**src/rtl/mixer_pkg.sv**
```systemverilog
// Shared definitions for the ternary symbol mixer: level codes, sequencer states
// and the per-channel level resolution helper.
package mixer_pkg;

  localparam logic [1:0] LVL_ZERO = 2'b00;
  localparam logic [1:0] LVL_POS  = 2'b01;
  localparam logic [1:0] LVL_HOLD = 2'b10;
  localparam logic [1:0] LVL_NEG  = 2'b11;

  typedef enum logic [0:0] {
    IDLE   = 1'b0,
    ACTIVE = 1'b1
  } state_t;

  // A HOLD code keeps the channel's previous level; stored levels are never HOLD.
  function automatic logic [1:0] resolve_level(input logic [1:0] code, input logic [1:0] held);
    logic [1:0] lvl;
    case (code)
      LVL_HOLD: lvl = held;
      LVL_ZERO: lvl = LVL_ZERO;
      LVL_POS:  lvl = LVL_POS;
      LVL_NEG:  lvl = LVL_NEG;
      default:  lvl = LVL_ZERO;
    endcase
    return lvl;
  endfunction

endpackage

```
**src/rtl/mixer_sym_seq_if.sv**
```systemverilog
// Symbol, carrier and mixed-output streams of the symbol-sequenced mixer.
interface mixer_sym_seq_if #(
  parameter int DW  = 18,
  parameter int NCH = 2
);
  logic                sym_valid;
  logic                sym_ready;
  logic [2*NCH-1:0]    sym_data;
  logic                car_valid;
  logic [DW*NCH-1:0]   car_data;
  logic                out_valid;
  logic [DW*NCH-1:0]   out_data;
  logic                out_sym_start;

  modport master (
    output sym_valid, sym_data, car_valid, car_data,
    input  sym_ready, out_valid, out_data, out_sym_start
  );

  modport slave (
    input  sym_valid, sym_data, car_valid, car_data,
    output sym_ready, out_valid, out_data, out_sym_start
  );
endinterface

```
**src/rtl/mixer_lane.sv**
```systemverilog
// One channel: ternary multiply of a carrier sample by {0,+1,-1} with saturating
// negation, followed by the stage-2 output register.
module mixer_lane
  import mixer_pkg::*;
#(
  parameter int DW = 18
) (
  input  logic          clk,
  input  logic          reset,
  input  logic          load,
  input  logic [DW-1:0] car,
  input  logic [1:0]    lvl,
  output logic [DW-1:0] data
);

  localparam logic [DW-1:0] MIN_VAL = {1'b1, {(DW-1){1'b0}}};
  localparam logic [DW-1:0] MAX_VAL = {1'b0, {(DW-1){1'b1}}};
  localparam logic [DW-1:0] ONE_VAL = {{(DW-1){1'b0}}, 1'b1};

  // The most negative value has no positive twin, so it clips to the maximum.
  function automatic logic [DW-1:0] sat_neg(input logic [DW-1:0] x);
    logic [DW-1:0] r;
    if (x == MIN_VAL) begin
      r = MAX_VAL;
    end else begin
      r = ~x + ONE_VAL;
    end
    return r;
  endfunction

  logic [DW-1:0] prod_s;

  // ternary product
  always_comb begin
    prod_s = {DW{1'b0}};
    case (lvl)
      LVL_POS: prod_s = car;
      LVL_NEG: prod_s = sat_neg(car);
      default: prod_s = {DW{1'b0}};
    endcase
  end

  // stage-2 register
  always_ff @(posedge clk or posedge reset) begin
    if (reset) begin
      data <= {DW{1'b0}};
    end else if (load) begin
      data <= prod_s;
    end
  end

endmodule

```
**src/rtl/mixer_sym_seq.sv**
```systemverilog
// Multi-channel ternary mixer: sequences symbols over a programmable number of
// carrier samples and mixes each sample through a two-stage pipeline.
module mixer_sym_seq
  import mixer_pkg::*;
#(
  parameter int DW    = 18,
  parameter int NCH   = 2,
  parameter int SPS_W = 8
) (
  input  logic             clk,
  input  logic             reset,
  input  logic             en,
  input  logic [SPS_W-1:0] sps,
  input  logic             clr_underrun,
  output logic             underrun,
  mixer_sym_seq_if.slave   bus
);

  localparam logic [SPS_W-1:0] SPS_ZERO = {SPS_W{1'b0}};
  localparam logic [SPS_W-1:0] SPS_ONE  = {{(SPS_W-1){1'b0}}, 1'b1};

  state_t            state_r, state_s;
  logic [SPS_W-1:0]  cnt_r, sps_lat_r, sps_eff_s;
  logic              started_r, underrun_r;
  logic [2*NCH-1:0]  lvl_r, lvl_next_s, s1_lvl_r;
  logic [DW*NCH-1:0] s1_car_r, out_data_s;
  logic              s1_valid_r, s1_start_r, out_valid_r, out_sym_start_r;
  logic              car_acc_s, last_s, sym_ready_s, load_s, drop_s;

  // handshake decode and next state
  always_comb begin
    car_acc_s   = en & bus.car_valid & (state_r == ACTIVE);
    last_s      = car_acc_s & (cnt_r == (sps_lat_r - SPS_ONE));
    sym_ready_s = en & ((state_r == IDLE) | last_s);
    load_s      = sym_ready_s & bus.sym_valid;
    drop_s      = en & bus.car_valid & (state_r == IDLE);
    sps_eff_s   = (sps == SPS_ZERO) ? SPS_ONE : sps;
    lvl_next_s  = lvl_r;
    for (int k = 0; k < NCH; k++) begin
      lvl_next_s[2*k +: 2] = resolve_level(bus.sym_data[2*k +: 2], lvl_r[2*k +: 2]);
    end
    state_s = state_r;
    case (state_r)
      IDLE: begin
        if (load_s) state_s = ACTIVE;
        else        state_s = IDLE;
      end
      ACTIVE: begin
        if (last_s & ~load_s) state_s = IDLE;
        else                  state_s = ACTIVE;
      end
      default: state_s = IDLE;
    endcase
  end

  // symbol sequencer state; a load on the last sample restarts the count seamlessly
  always_ff @(posedge clk or posedge reset) begin
    if (reset) begin
      state_r    <= IDLE;
      cnt_r      <= SPS_ZERO;
      sps_lat_r  <= SPS_ONE;
      started_r  <= 1'b0;
      lvl_r      <= {(2*NCH){1'b0}};
      underrun_r <= 1'b0;
    end else begin
      state_r <= state_s;
      if (load_s) begin
        lvl_r     <= lvl_next_s;
        sps_lat_r <= sps_eff_s;
        cnt_r     <= SPS_ZERO;
        started_r <= 1'b1;
      end else if (car_acc_s) begin
        cnt_r <= cnt_r + SPS_ONE;
      end
      if (drop_s & started_r) begin
        underrun_r <= 1'b1;
      end else if (clr_underrun) begin
        underrun_r <= 1'b0;
      end
    end
  end

  // stage 1 and the shared stage-2 flags; everything freezes while en is low
  always_ff @(posedge clk or posedge reset) begin
    if (reset) begin
      s1_valid_r      <= 1'b0;
      s1_start_r      <= 1'b0;
      s1_car_r        <= {(DW*NCH){1'b0}};
      s1_lvl_r        <= {(2*NCH){1'b0}};
      out_valid_r     <= 1'b0;
      out_sym_start_r <= 1'b0;
    end else if (en) begin
      s1_valid_r      <= car_acc_s;
      out_valid_r     <= s1_valid_r;
      out_sym_start_r <= s1_valid_r & s1_start_r;
      if (car_acc_s) begin
        s1_car_r   <= bus.car_data;
        s1_lvl_r   <= lvl_r;
        s1_start_r <= (cnt_r == SPS_ZERO);
      end
    end
  end

  for (genvar k = 0; k < NCH; k++) begin : g_lane
    mixer_lane #(.DW(DW)) u_lane (
      .clk   (clk),
      .reset (reset),
      .load  (en & s1_valid_r),
      .car   (s1_car_r[DW*k +: DW]),
      .lvl   (s1_lvl_r[2*k +: 2]),
      .data  (out_data_s[DW*k +: DW])
    );
  end

  assign bus.sym_ready     = sym_ready_s;
  assign bus.out_valid     = out_valid_r;
  assign bus.out_data      = out_data_s;
  assign bus.out_sym_start = out_sym_start_r;
  assign underrun          = underrun_r;

endmodule

```
**src/flat_wrapper.sv**
```systemverilog
// flat-port wrapper written by rule: the top's interface ports become plain ports
module mixer_sym_seq_flat import mixer_pkg::*;
#(
  parameter int DW    = 18,
  parameter int NCH   = 2,
  parameter int SPS_W = 8
)
  (clk, reset, en, sps, clr_underrun, underrun, bus_sym_valid, bus_sym_data, bus_car_valid, bus_car_data, bus_sym_ready, bus_out_valid, bus_out_data, bus_out_sym_start);
  mixer_sym_seq_if #(.DW(DW), .NCH(NCH)) bus_i ();
  input  logic clk;
  input  logic reset;
  input  logic en;
  input  logic [SPS_W-1:0] sps;
  input  logic clr_underrun;
  output logic underrun;
  input wire logic [$bits(bus_i.sym_valid)-1:0] bus_sym_valid;
  input wire logic [$bits(bus_i.sym_data)-1:0] bus_sym_data;
  input wire logic [$bits(bus_i.car_valid)-1:0] bus_car_valid;
  input wire logic [$bits(bus_i.car_data)-1:0] bus_car_data;
  output wire logic [$bits(bus_i.sym_ready)-1:0] bus_sym_ready;
  output wire logic [$bits(bus_i.out_valid)-1:0] bus_out_valid;
  output wire logic [$bits(bus_i.out_data)-1:0] bus_out_data;
  output wire logic [$bits(bus_i.out_sym_start)-1:0] bus_out_sym_start;
  assign bus_i.sym_valid = bus_sym_valid;
  assign bus_i.sym_data = bus_sym_data;
  assign bus_i.car_valid = bus_car_valid;
  assign bus_i.car_data = bus_car_data;
  assign bus_sym_ready = bus_i.sym_ready;
  assign bus_out_valid = bus_i.out_valid;
  assign bus_out_data = bus_i.out_data;
  assign bus_out_sym_start = bus_i.out_sym_start;
  mixer_sym_seq #(.DW(DW), .NCH(NCH), .SPS_W(SPS_W)) u_core (.clk(clk), .reset(reset), .en(en), .sps(sps), .clr_underrun(clr_underrun), .underrun(underrun), .bus(bus_i));
endmodule
```
**config.mk**
```make
export PLATFORM = asap7
export DESIGN_NAME = mixer_sym_seq_flat
export DESIGN_NICKNAME = d
export VERILOG_FILES = /design/src/rtl/mixer_pkg.sv /design/src/rtl/mixer_sym_seq_if.sv /design/src/rtl/mixer_lane.sv /design/src/rtl/mixer_sym_seq.sv /design/src/flat_wrapper.sv
export SDC_FILE = /design/constraint.sdc
export NUM_CORES = 1
export LEC_CHECK = 0
export BUFFER_PORTS_ARGS = -buffer_cell BUFx3_ASAP7_75t_R
export CORE_MARGIN = 0.75
export CORE_UTILIZATION = 58
export CORNER = TC
export CTS_BUF_LIST = BUFx8_ASAP7_75t_R BUFx16f_ASAP7_75t_R
export DETAILED_ROUTE_END_ITERATION = 8
export GPL_ROUTABILITY_DRIVEN = 0
export PLACE_DENSITY = 0.82
export SYNTH_ARGS = -nofsm -noshare
export SYNTH_HDL_FRONTEND = slang
export SYNTH_SLANG_ARGS = --single-unit
```
**constraint.sdc**
```tcl
# times in ps, capacitances in fF
create_clock -name clk -period 680 [get_ports clk]
set_input_delay 136 -clock clk [delete_from_list [all_inputs] [get_ports clk]]
set_output_delay 136 -clock clk [all_outputs]
set_load 0.5 [all_outputs]
```
==> results.md, run 1 <==
* Most instantiated cells after synthesis: 103 x DFFASRHQNx1, 72 x INVx1, 65 x OA21x2
* Layout fillers at a little over 700
* Clock Path Buffers at 2
* Worst-skew pair later-pin latency at 55 ps
* Crit path time final at ~540 ps
* Sw frac at 0.3161
* Area grow syn2layout at 18.47%
* CTS Sinks at between 100 and 150
* Synth top area share at 0.4711
* Syn Area/Cell at ~0.15 sq um
* Seq pwr share at 0.445
* Unrepaired setup endpoints after global routing: false
* Final TNS setup at 0 ps
* Worst VDD drop at 2127 uV
* Leakage at 68.63 nW
* Hold Buf Count CTS at 0
* Count of different cell masters after synthesis at 32
* GRT Overall Usage at 0.1038
* WL per Instance at roughly 1.8 microns
* CTS clock-pin slew for the worst setup and hold paths at 18 ps
* # diodes at 0
* Root Driver: BUFx8
* Largest net degree at the start of global routing at 70
* Worst R2R End: u_core.lvl_r[3]$_DFFE_PP0P_
* Top-count cell post-synth: DFFASRHQNx1
* Crit-path max FO at 23
* Worst relative slew slack at 0.2774
* Pint at about 0.46 mW
* Post-DP HPWL at between 1 and 1.5 mm
* Combinational power share at 0.377
* Kind of critical path: reg -> out
* Critical Path AT at about 410 ps
* DRC at 0
* DRT Pass-1 Iters at 4
* H-Tree Level Count at 3
* R2R Path Start: u_core.state_r$_DFF_PP0_
* Starting density of the core at 0.5846
* R2r setup slk at 221 ps
* NetSw at around 0.21 mW
* Worst-Margin Slew at 231.2 ps
* HP Class: reg -> reg
* Outcome: complete, no violations
* Hold EP: u_core.bus.out_sym_start$_DFFE_PP0P_
* Synthesized area at about 83 sq um
* CP Capture Type: output port
* Synth top area cells: DFFASRHQNx1 47%, OA21x2 8.0%, XNOR2x2 7.0%, NAND2x1 5.1%, INVx1 3.8%
* Final Skew at ~3.6 ps
* Antenna viol nets, final at 0
* Ys flop type: DFFASRHQNx1
* Cts repair resizes at 0
* Hold Vio Cnt, Final at 0
* Fin crit share at 0.7973
* Row cnt at 44
* Async SR Flop Fraction at 1.000
* Synthesized flop and latch total at a little over 100
* Area leader, netlist: DFFASRHQNx1
* Peak Freq at 1845 MHz
* Final Util at 0.6926
* Total CTS buffers at 9
* Cell count after synthesis at approximately 560
* Ys Warns at 1
* Min-delay src: u_core.bus.out_sym_start$_DFFE_PP0P_
* DR iter-0 viols at 185
* Clock power frac at 0.177
* Hold Path Cell Cnt at 1
* Global-route wire length before repair at between 2 and 2.5 mm
* DR vias at ~5700
* Share of cells above drive strength 1 at 0.3816
* CTS tree: built
* PortBufs at just over 90
* Pwr per Cell Area at 6849 nW/um^2
* Seq/Total Area, Yosys at 0.4711
* Grt total ovfl at 0
* CP Data Required Time at ~540 ps
* Type of origin of the critical path: flip-flop
* Die H at 13.45 microns
* # setup viols final at 0
* Final Max Tran Viols at 0
* Vias in the first global route at about 5300
* Core area at 141.8 sq um
* Max-cap violations at 0
* Die area at approximately 180 sq um
* Final nets at ~790
* Overall routed net length at around 1.5 mm
* IO Count at 94
* # Post-CTS Setup Buffers at 0
* Width of the die at roughly 13 microns
* Reg2Reg Depth at 5
* Power Total at 0.6726 mW
* Vias per cell at slightly below 7
critical path: stages (launching register included):
cell and delay, ps:
DFFASRHQNx1 122, NOR2x1 77, OA211x2 63, AND4x2 36, OA21x2 33, BUFx3 18
routing by layer:
| metal | track usage | routed length, microns |
|---|---|---|
| M7 | 0 | 0 |
| M6 | 0 | 0 |
| M5 | 0.03782 | 57 |
| M4 | 0.02407 | 137 |
| M3 | 0.2130 | 783 |
| M2 | 0.2345 | 534 |
registers in the layout (all words and copies together) (netlist names), 4 cells and up:
| name | flops |
|---|---|
| u_core.g_lane.u_lane.data | 36 |
| u_core.sps_lat_r | 8 |
| u_core.cnt_r | 8 |
| u_core.s1_car_r | 36 |
| u_core.s1_lvl_r | 4 |
| u_core.lvl_r | 4 |
cell usage in the layout (no fill, tap or decap), types with 13 or more instances in the layout:
| cell | instances |
|---|---|
| AND2x2 | 18 |
| OA21x2 | 65 |
| INVx1 | 72 |
| NAND2x1 | 48 |
| AO21x1 | 26 |
| OAI21x1 | 22 |
| AND3x1 | 15 |
| DFFASRHQNx1 | 103 |
| TIEHIx1 | 103 |
| AOI21x1 | 15 |
| BUFx3 | 96 |
| XNOR2x2 | 36 |
| OA211x2 | 25 |
| OR3x1 | 13 |
how the worst max path moves through the flow:
stage | startpoint | to | slack [ps]
finish | u_core.state_r$_DFF_PP0_ | bus_sym_ready | 138
global placement | en | bus_sym_ready | 168
global route | u_core.state_r$_DFF_PP0_ | bus_sym_ready | 121
CTS | u_core.state_r$_DFF_PP0_ | bus_sym_ready | 138
detailed placement | en | bus_sym_ready | 162
floorplan | reset | u_core.sps_lat_r[0]$_DFFE_PP1P_ | 151
kinds of logic (layout without fill, tap and decap cells):
kind of cell | after synthesis | in the layout | synth area share
and+or+nand+nor | 139 | 139 | 0.1574
other | 1 | 103 | 0.0005277
xor gates and xnor gates | 42 | 42 | 0.08127
AOI/OAI and AO/OA | 168 | 168 | 0.2218
buffers and inverters | 102 | 184 | 0.06790
DFF | 103 | 103 | 0.4711
power by group through the flow:
stage	combinational (mW)	sequential (mW)	clock, mW
after CTS	0.255	0.300	0.120
after global routing	0.265	0.304	0.125
after detailed placement	0.254	0.304	0
final	0.254	0.300	0.119
after global placement	0.250	0.302	0
after floorplan	0.208	0.283	0
layout make-up:
class	instances	area [sq um]	area share
flip-flops and latches	103	39.05	0.3976
multi-input cells	349	38.17	0.3887
repair buffers	96	8.398	0.08552
tie cells	103	4.505	0.04588
inverters	72	3.178	0.03237
well taps	88	2.566	0.02613
clock buffers	12	2.100	0.02138
clock inverters	4	0.2333	0.002376
per-stage QoR:
step                      hold WS (ps)  worst slack, ps  instances  cell area, sq um
after floorplan                  53.41            151.3        657             87.35
after global placement           56.12            168.1        811             95.86
after detailed placement         57.07            162.3        811             95.86
after CTS                        57.58            138.4        827             98.20
after global routing             59.11            120.8        827             98.20
final                            57.02            137.8        827             98.20
Power figures use the tool's default switching activity.
==> inputs of run 2 (changes only) <==
==> constraint.sdc (replaced) <==
# times in ps, capacitances in fF
create_clock -name clk -period 550 [get_ports clk]
set_input_delay 110 -clock clk [delete_from_list [all_inputs] [get_ports clk]]
set_output_delay 110 -clock clk [all_outputs]
set_load 0.5 [all_outputs]
==> results.md, run 2 (synthesis results as in run 1) <==
* Outcome: complete, no violations
* Pint at 0.5601 mW (+22%)
* DRC at 0 (unchanged)
* NetSw at 0.2700 mW (+27%)
* CP Capture Type: output port
* GRT Overall Usage at 0.1078 (+0.003981)
* PortBufs at 93 (unchanged)
* Power Total at 0.8302 mW (+23%)
* Most frequent cells in the layout: 103 x DFFASRHQNx1, 103 x TIEHIx1, 95 x BUFx3
* Share of cells above drive strength 1 at 0.3838 (+0.002187)
* # diodes at 0 (unchanged)
* Area grow syn2layout at 18.89%
* HP Class: reg -> reg
* Worst R2R End: u_core.cnt_r[1]$_DFFE_PP0P_
* DR iter-0 viols at 84 (-55%)
* Seq pwr share at 0.445 (about the same)
* # setup viols final at 0 (unchanged)
* Global-route wire length before repair at 2.515 mm (+4.1%)
* Worst VDD drop at 2436 uV (+15%)
* Width of the die at 13.45 microns (unchanged)
* Kind of critical path: reg -> out
* Sw frac at 0.3253 (+0.009186)
* Max-cap violations at 0 (unchanged)
* Reg2Reg Depth at 6 (+1)
* R2R Path Start: u_core.sps_lat_r[3]$_DFFE_PP0P_
* WL per Instance at 1.826 microns (-0.19%)
* Die H at 13.45 microns (unchanged)
* Final TNS setup at 0 ps (unchanged)
* Crit path time final at approximately 470 ps
* Hold Buf Count CTS at 0 (unchanged)
* CTS Sinks at 103 (unchanged)
* Total CTS buffers at 9 (unchanged)
* Unrepaired setup endpoints after global routing: false
* Core area at 141.8 sq um (unchanged)
* Worst-Margin Slew at 180.0 ps (-51.25 ps)
* Register Area at 39.05 sq um (unchanged)
* Worst-skew pair later-pin latency at 56 ps (about the same)
* Combinational power share at 0.379 (+0.002)
* H-Tree Level Count at 3 (unchanged)
* Starting density of the core at 0.5846 (unchanged)
* Final Max Tran Viols at 0 (unchanged)
* Pwr per Cell Area at 8424 nW/um^2 (+23%)
* Grt total ovfl at 0 (unchanged)
* Peak Freq at between 2000 and 2500 MHz
* R2r setup slk at 156 ps (-65 ps)
* Hold EP: u_core.started_r$_DFFE_PP0P_
* Largest regs: u_core.g_lane.u_lane.data x36, u_core.s1_car_r x36
* Fin crit share at 0.8586
* Crit-path max FO at 15 (-35%)
* CTS tree: built
* Hold Path Cell Cnt at 1 (unchanged)
* Die area at 181.0 sq um (unchanged)
* # Post-CTS Setup Buffers at 0 (unchanged)
* Antenna viol nets, final at 0 (unchanged)
* Cts repair resizes at 0 (unchanged)
* Largest net degree at the start of global routing at 58 (-17%)
* Vias in the first global route at 5522 (+4.7%)
* Critical Path AT at 362 ps (-44 ps)
* Overall routed net length at 1.512 mm (about the same)
* Final Skew at 4.216 ps (+0.5805 ps)
* Area of the multi-input gates at 38.17 sq um (unchanged)
* Min-delay src: u_core.started_r$_DFFE_PP0P_
* Hold Vio Cnt, Final at 0 (unchanged)
* Worst relative slew slack at 0.4376 (+0.1602)
* DRT Pass-1 Iters at 2 (-2)
* Clock Path Buffers at 2 (unchanged)
* Layout fillers at 774 (+6.9%)
* Type of origin of the critical path: flip-flop
* Post-DP HPWL at 1.119 mm (-0.15%)
* IO Count at 94 (unchanged)
* Row cnt at 44 (unchanged)
* DR vias at 5774 (+1.2%)
* Vias per cell at 6.973 (+1.1%)
* Design Area, Final at 98.55 sq um (+0.36%)
* Root Driver: BUFx8
* Leakage at 68.98 nW (+0.51%)
* Final Util at 0.6951 (+0.002468)
* DP Area at 96.07 sq um (+0.21%)
* Clock power frac at 0.176 (about the same)
* Final nets at 789 (+0.13%)
* CTS clock-pin slew for the worst setup and hold paths at 20 ps (+2 ps)
* CP Data Required Time at 440 ps (-104 ps)
run 2: changes by cell type in the layout (fill, tap and decap cells not counted), moves of 2 or more:
cell / previous run / this run
INVx3: 2 / 4
INVx2: 2 / 0
BUFx6f: 0 / 2
BUFx8: 12 / 10
run 2: metrics by stage:
step           cells  setup WS, ps  hold WS (ps)
2_1_floorplan    657         47.32         53.41
3_3_place_gp     812         95.83         55.87
3_5_place_dp     812         88.96         56.96
4_1_cts          828         78.47         56.34
5_1_grt          828         68.98         56.92
6_report         828         77.77         56.58
run 2: routing by layer:
layer	GRT usage	up-vias	routed length, microns
M1	-	2130	-
M2	0.2379	3213	537
M3	0.2292	362	789
M4	0.02363	69	130
M5	0.03596	0	54
M6	0	0	0
M7	0	-	0
run 2: worst max path at each step:
stage                               startpoint                              end  slack [ps]  cells after the start
2_1_floorplan                            reset  u_core.sps_lat_r[0]$_DFFE_PP1P_          47                      1
3_3_place_gp                                en                    bus_sym_ready          96                      7
3_5_place_dp                                en      u_core.cnt_r[1]$_DFFE_PP0P_          89                      7
4_1_cts        u_core.sps_lat_r[3]$_DFFE_PP0P_                    bus_sym_ready          78                      6
5_1_grt        u_core.sps_lat_r[3]$_DFFE_PP0P_                    bus_sym_ready          69                      6
6_report       u_core.sps_lat_r[3]$_DFFE_PP0P_                    bus_sym_ready          78                      6
run 2: area by class of cell:
type | instances | area share
tie | 103 | 0.04572
multi-input combinational | 349 | 0.3873
timing repair buffer | 97 | 0.08729
inverter | 72 | 0.03225
sequential | 103 | 0.3962
tap | 88 | 0.02604
clock buffer | 10 | 0.01775
clock inverter | 6 | 0.007398
run 2: power by group through the flow:
stage	combinational, mW	sequential [mW]	clock [mW]
floorplan	0.258	0.350	0
global placement	0.310	0.372	0
detailed placement	0.315	0.375	0
CTS	0.316	0.369	0.148
global route	0.330	0.375	0.154
finish	0.315	0.370	0.146
run 2: critical path: stages, from the launching register on:
cell and delay (ps):
DFFASRHQNx1 79, AND5x2 55, AND5x1 44, OR4x1 20
AND4x2 59, OA21x2 32, BUFx3 16
==> inputs of run 3 (changes only) <==
--- a/config.mk
+++ b/config.mk
@@ -6,6 +6,7 @@
 export NUM_CORES = 1
 export LEC_CHECK = 0
 export BUFFER_PORTS_ARGS = -buffer_cell BUFx3_ASAP7_75t_R
+export CORE_ASPECT_RATIO = 0.9
 export CORE_MARGIN = 0.75
 export CORE_UTILIZATION = 58
 export CORNER = TC
==> results.md, run 3 (synthesis results as in run 1) <==
* Hold Buf Count CTS at 0 (unchanged)
* DRC at 0 (unchanged)
* Area of the multi-input gates at 38.17 sq um (unchanged)
* Vias per cell at 6.972 (about the same)
* CP Capture Type: output port
* DR vias at 5724 (-0.87%)
* M4 Resource Use GR at 0.03959 (+0.01596)
* # diodes at 0 (unchanged)
* Worst relative slew slack at 0.4468 (+0.009248)
* Final Non-Filler Cells at 821 (-0.85%)
* Power Total at 0.8269 mW (-0.39%)
* WL per Instance at 1.847 microns (+1.1%)
* Pwr per Cell Area at 8431 nW/um^2 (about the same)
* Register Area at 39.05 sq um (unchanged)
* HP Class: reg -> reg
* Worst-Margin Slew at 177.0 ps (-2.959 ps)
* Largest regs: u_core.g_lane.u_lane.data x36, u_core.s1_car_r x36
* Antenna viol nets, final at 0 (unchanged)
* Width of the die at 14.10 microns (+4.8%)
* Type of origin of the critical path: flip-flop
* H-Tree Level Count at 3 (unchanged)
* Vias in the first global route at 5442 (-1.4%)
* Largest net degree at the start of global routing at 71 (+22%)
* Worst slack, placed at 91.65 ps (+2.693 ps)
* Peak Freq at 2107 MHz (-0.48%)
* Final TNS setup at 0 ps (unchanged)
* CTS Sinks at 103 (unchanged)
* Slowest stage cell, crit path: DFFASRHQNx1
* Global-route wire length before repair at 2.500 mm (-0.60%)
* Clock Path Buffers at 2 (unchanged)
* M3 usage at 0.2150 (-0.01425)
* Post-DP HPWL at 1.112 mm (-0.59%)
* Cts repair resizes at 0 (unchanged)
* CP Data Required Time at 440 ps (about the same)
* Grt total ovfl at 0 (unchanged)
* Core area at 139.3 sq um (-1.8%)
* Overall routed net length at 1.516 mm (+0.26%)
* Final nets at 789 (unchanged)
* Crit path time final at 474.5 ps (+2.272 ps)
* Final Util at 0.7042 (+0.009093)
* Hold Vio Cnt, Final at 0 (unchanged)
* Layer with the highest usage: M2
* Share of cells above drive strength 1 at 0.3816 (-0.002187)
* Kind of critical path: reg -> out
* Crit-path max FO at 15 (unchanged)
* Die H at 12.84 microns (-4.6%)
* Total CTS buffers at 9 (unchanged)
* DR iter-0 viols at 113 (+35%)
* CTS clock-pin slew for the worst setup and hold paths at 20 ps (about the same)
* Max-cap violations at 0 (unchanged)
* Highest cell delay on the worst timing path at 78 ps (about the same)
* GRT M2 Usage at 0.2471 (+0.009214)
* GRT Overall Usage at 0.1071 (-0.0006851)
* CP Cell Sequence: AND5x2 > AND5x1 > OR4x1 > AND4x2 > OA21x2 > BUFx3
* Starting density of the core at 0.5951 (+0.01046)
* Die area at 181.1 sq um (about the same)
* Worst-skew pair later-pin latency at 57 ps (about the same)
* Most frequent cells in the layout: 103 x DFFASRHQNx1, 103 x TIEHIx1, 95 x BUFx3
* # Post-CTS Setup Buffers at 0 (unchanged)
* Root Driver: BUFx8
* Final Max Tran Viols at 0 (unchanged)
* DRT Pass-1 Iters at 4 (+2)
* IO Count at 94 (unchanged)
* Area grow syn2layout at 18.33%
* Cell Count Post-Placement at 806 (-0.74%)
* DP Area at 95.89 sq um (-0.18%)
* Setup ws final at 75.50 ps (-2.272 ps)
* Design Area, Final at 98.08 sq um (-0.47%)
* Outcome: complete, no violations
* Unrepaired setup endpoints after global routing: false
* # setup viols final at 0 (unchanged)
* PortBufs at 93 (unchanged)
* Fin crit share at 0.8627 (+0.004132)
* Worst VDD drop at 3105 uV (+27%)
* Row cnt at 41 (-6.8%)
* Layout fillers at 750 (-3.1%)
* Leakage at 68.87 nW (-0.16%)
* Final Skew at 4.405 ps (+0.1894 ps)
* Critical Path AT at 365 ps (+2 ps)
* CTS tree: built
* Worst hold slack at 56.35 ps (-0.2330 ps)
## run 3: cell count changes in the layout (fill, tap and decap cells not counted)
cell          previous run  this run
BUFx8                   10        11
INVx1                   71        72
INVx3                    4         2
CKINVDCx5p33             1         0
INVx2                    0         1
INVx5                    1         0
## run 3: final timing paths
path / from / endpoint / slack, ps / cells after the start
worst min register to register: u_core.started_r$_DFFE_PP0P_ / u_core.started_r$_DFFE_PP0P_ / 56 / 1
worst max-delay path: u_core.sps_lat_r[3]$_DFFE_PP0P_ / bus_sym_ready / 75 / 6
worst max register to register: u_core.sps_lat_r[3]$_DFFE_PP0P_ / u_core.cnt_r[5]$_DFFE_PP0P_ / 153 / 6
max in group asynchronous: reset / u_core.s1_car_r[19]$_DFFE_PP0P_ / 360 / 3
worst min-delay path: u_core.started_r$_DFFE_PP0P_ / u_core.started_r$_DFFE_PP0P_ / 56 / 1
min in group asynchronous: reset / u_core.started_r$_DFFE_PP0P_ / 70 / 2
## run 3: cell type report
class,instances,area share
repair buffers,97,0.08771
flip-flops and latches,103,0.3981
well taps,82,0.02438
multi-input cells,349,0.3892
clock inverters,4,0.002676
inverters,72,0.03241
clock buffers,11,0.01962
tie cells,103,0.04593
## run 3: power breakdown
part           switching [mW]  internal (mW)
Sequential             0.0743          0.295
Clock                  0.0725         0.0703
Combinational           0.117          0.198
Total                   0.264          0.563
## run 3: worst max-delay path: cells and delay by family, from the launching register on
family / cells / cell delay [ps]
compound gates: 1 / 33
buf+inv: 1 / 16
flops: 1 / 78
simple gates: 4 / 178
## run 3: metal layers
layer  vias up  wire length, microns
M7           -                     0
M6           0                     0
M5           0                    46
M4          65                   160
M3         369                   755
M2        3161                   554
M1        2129                     -
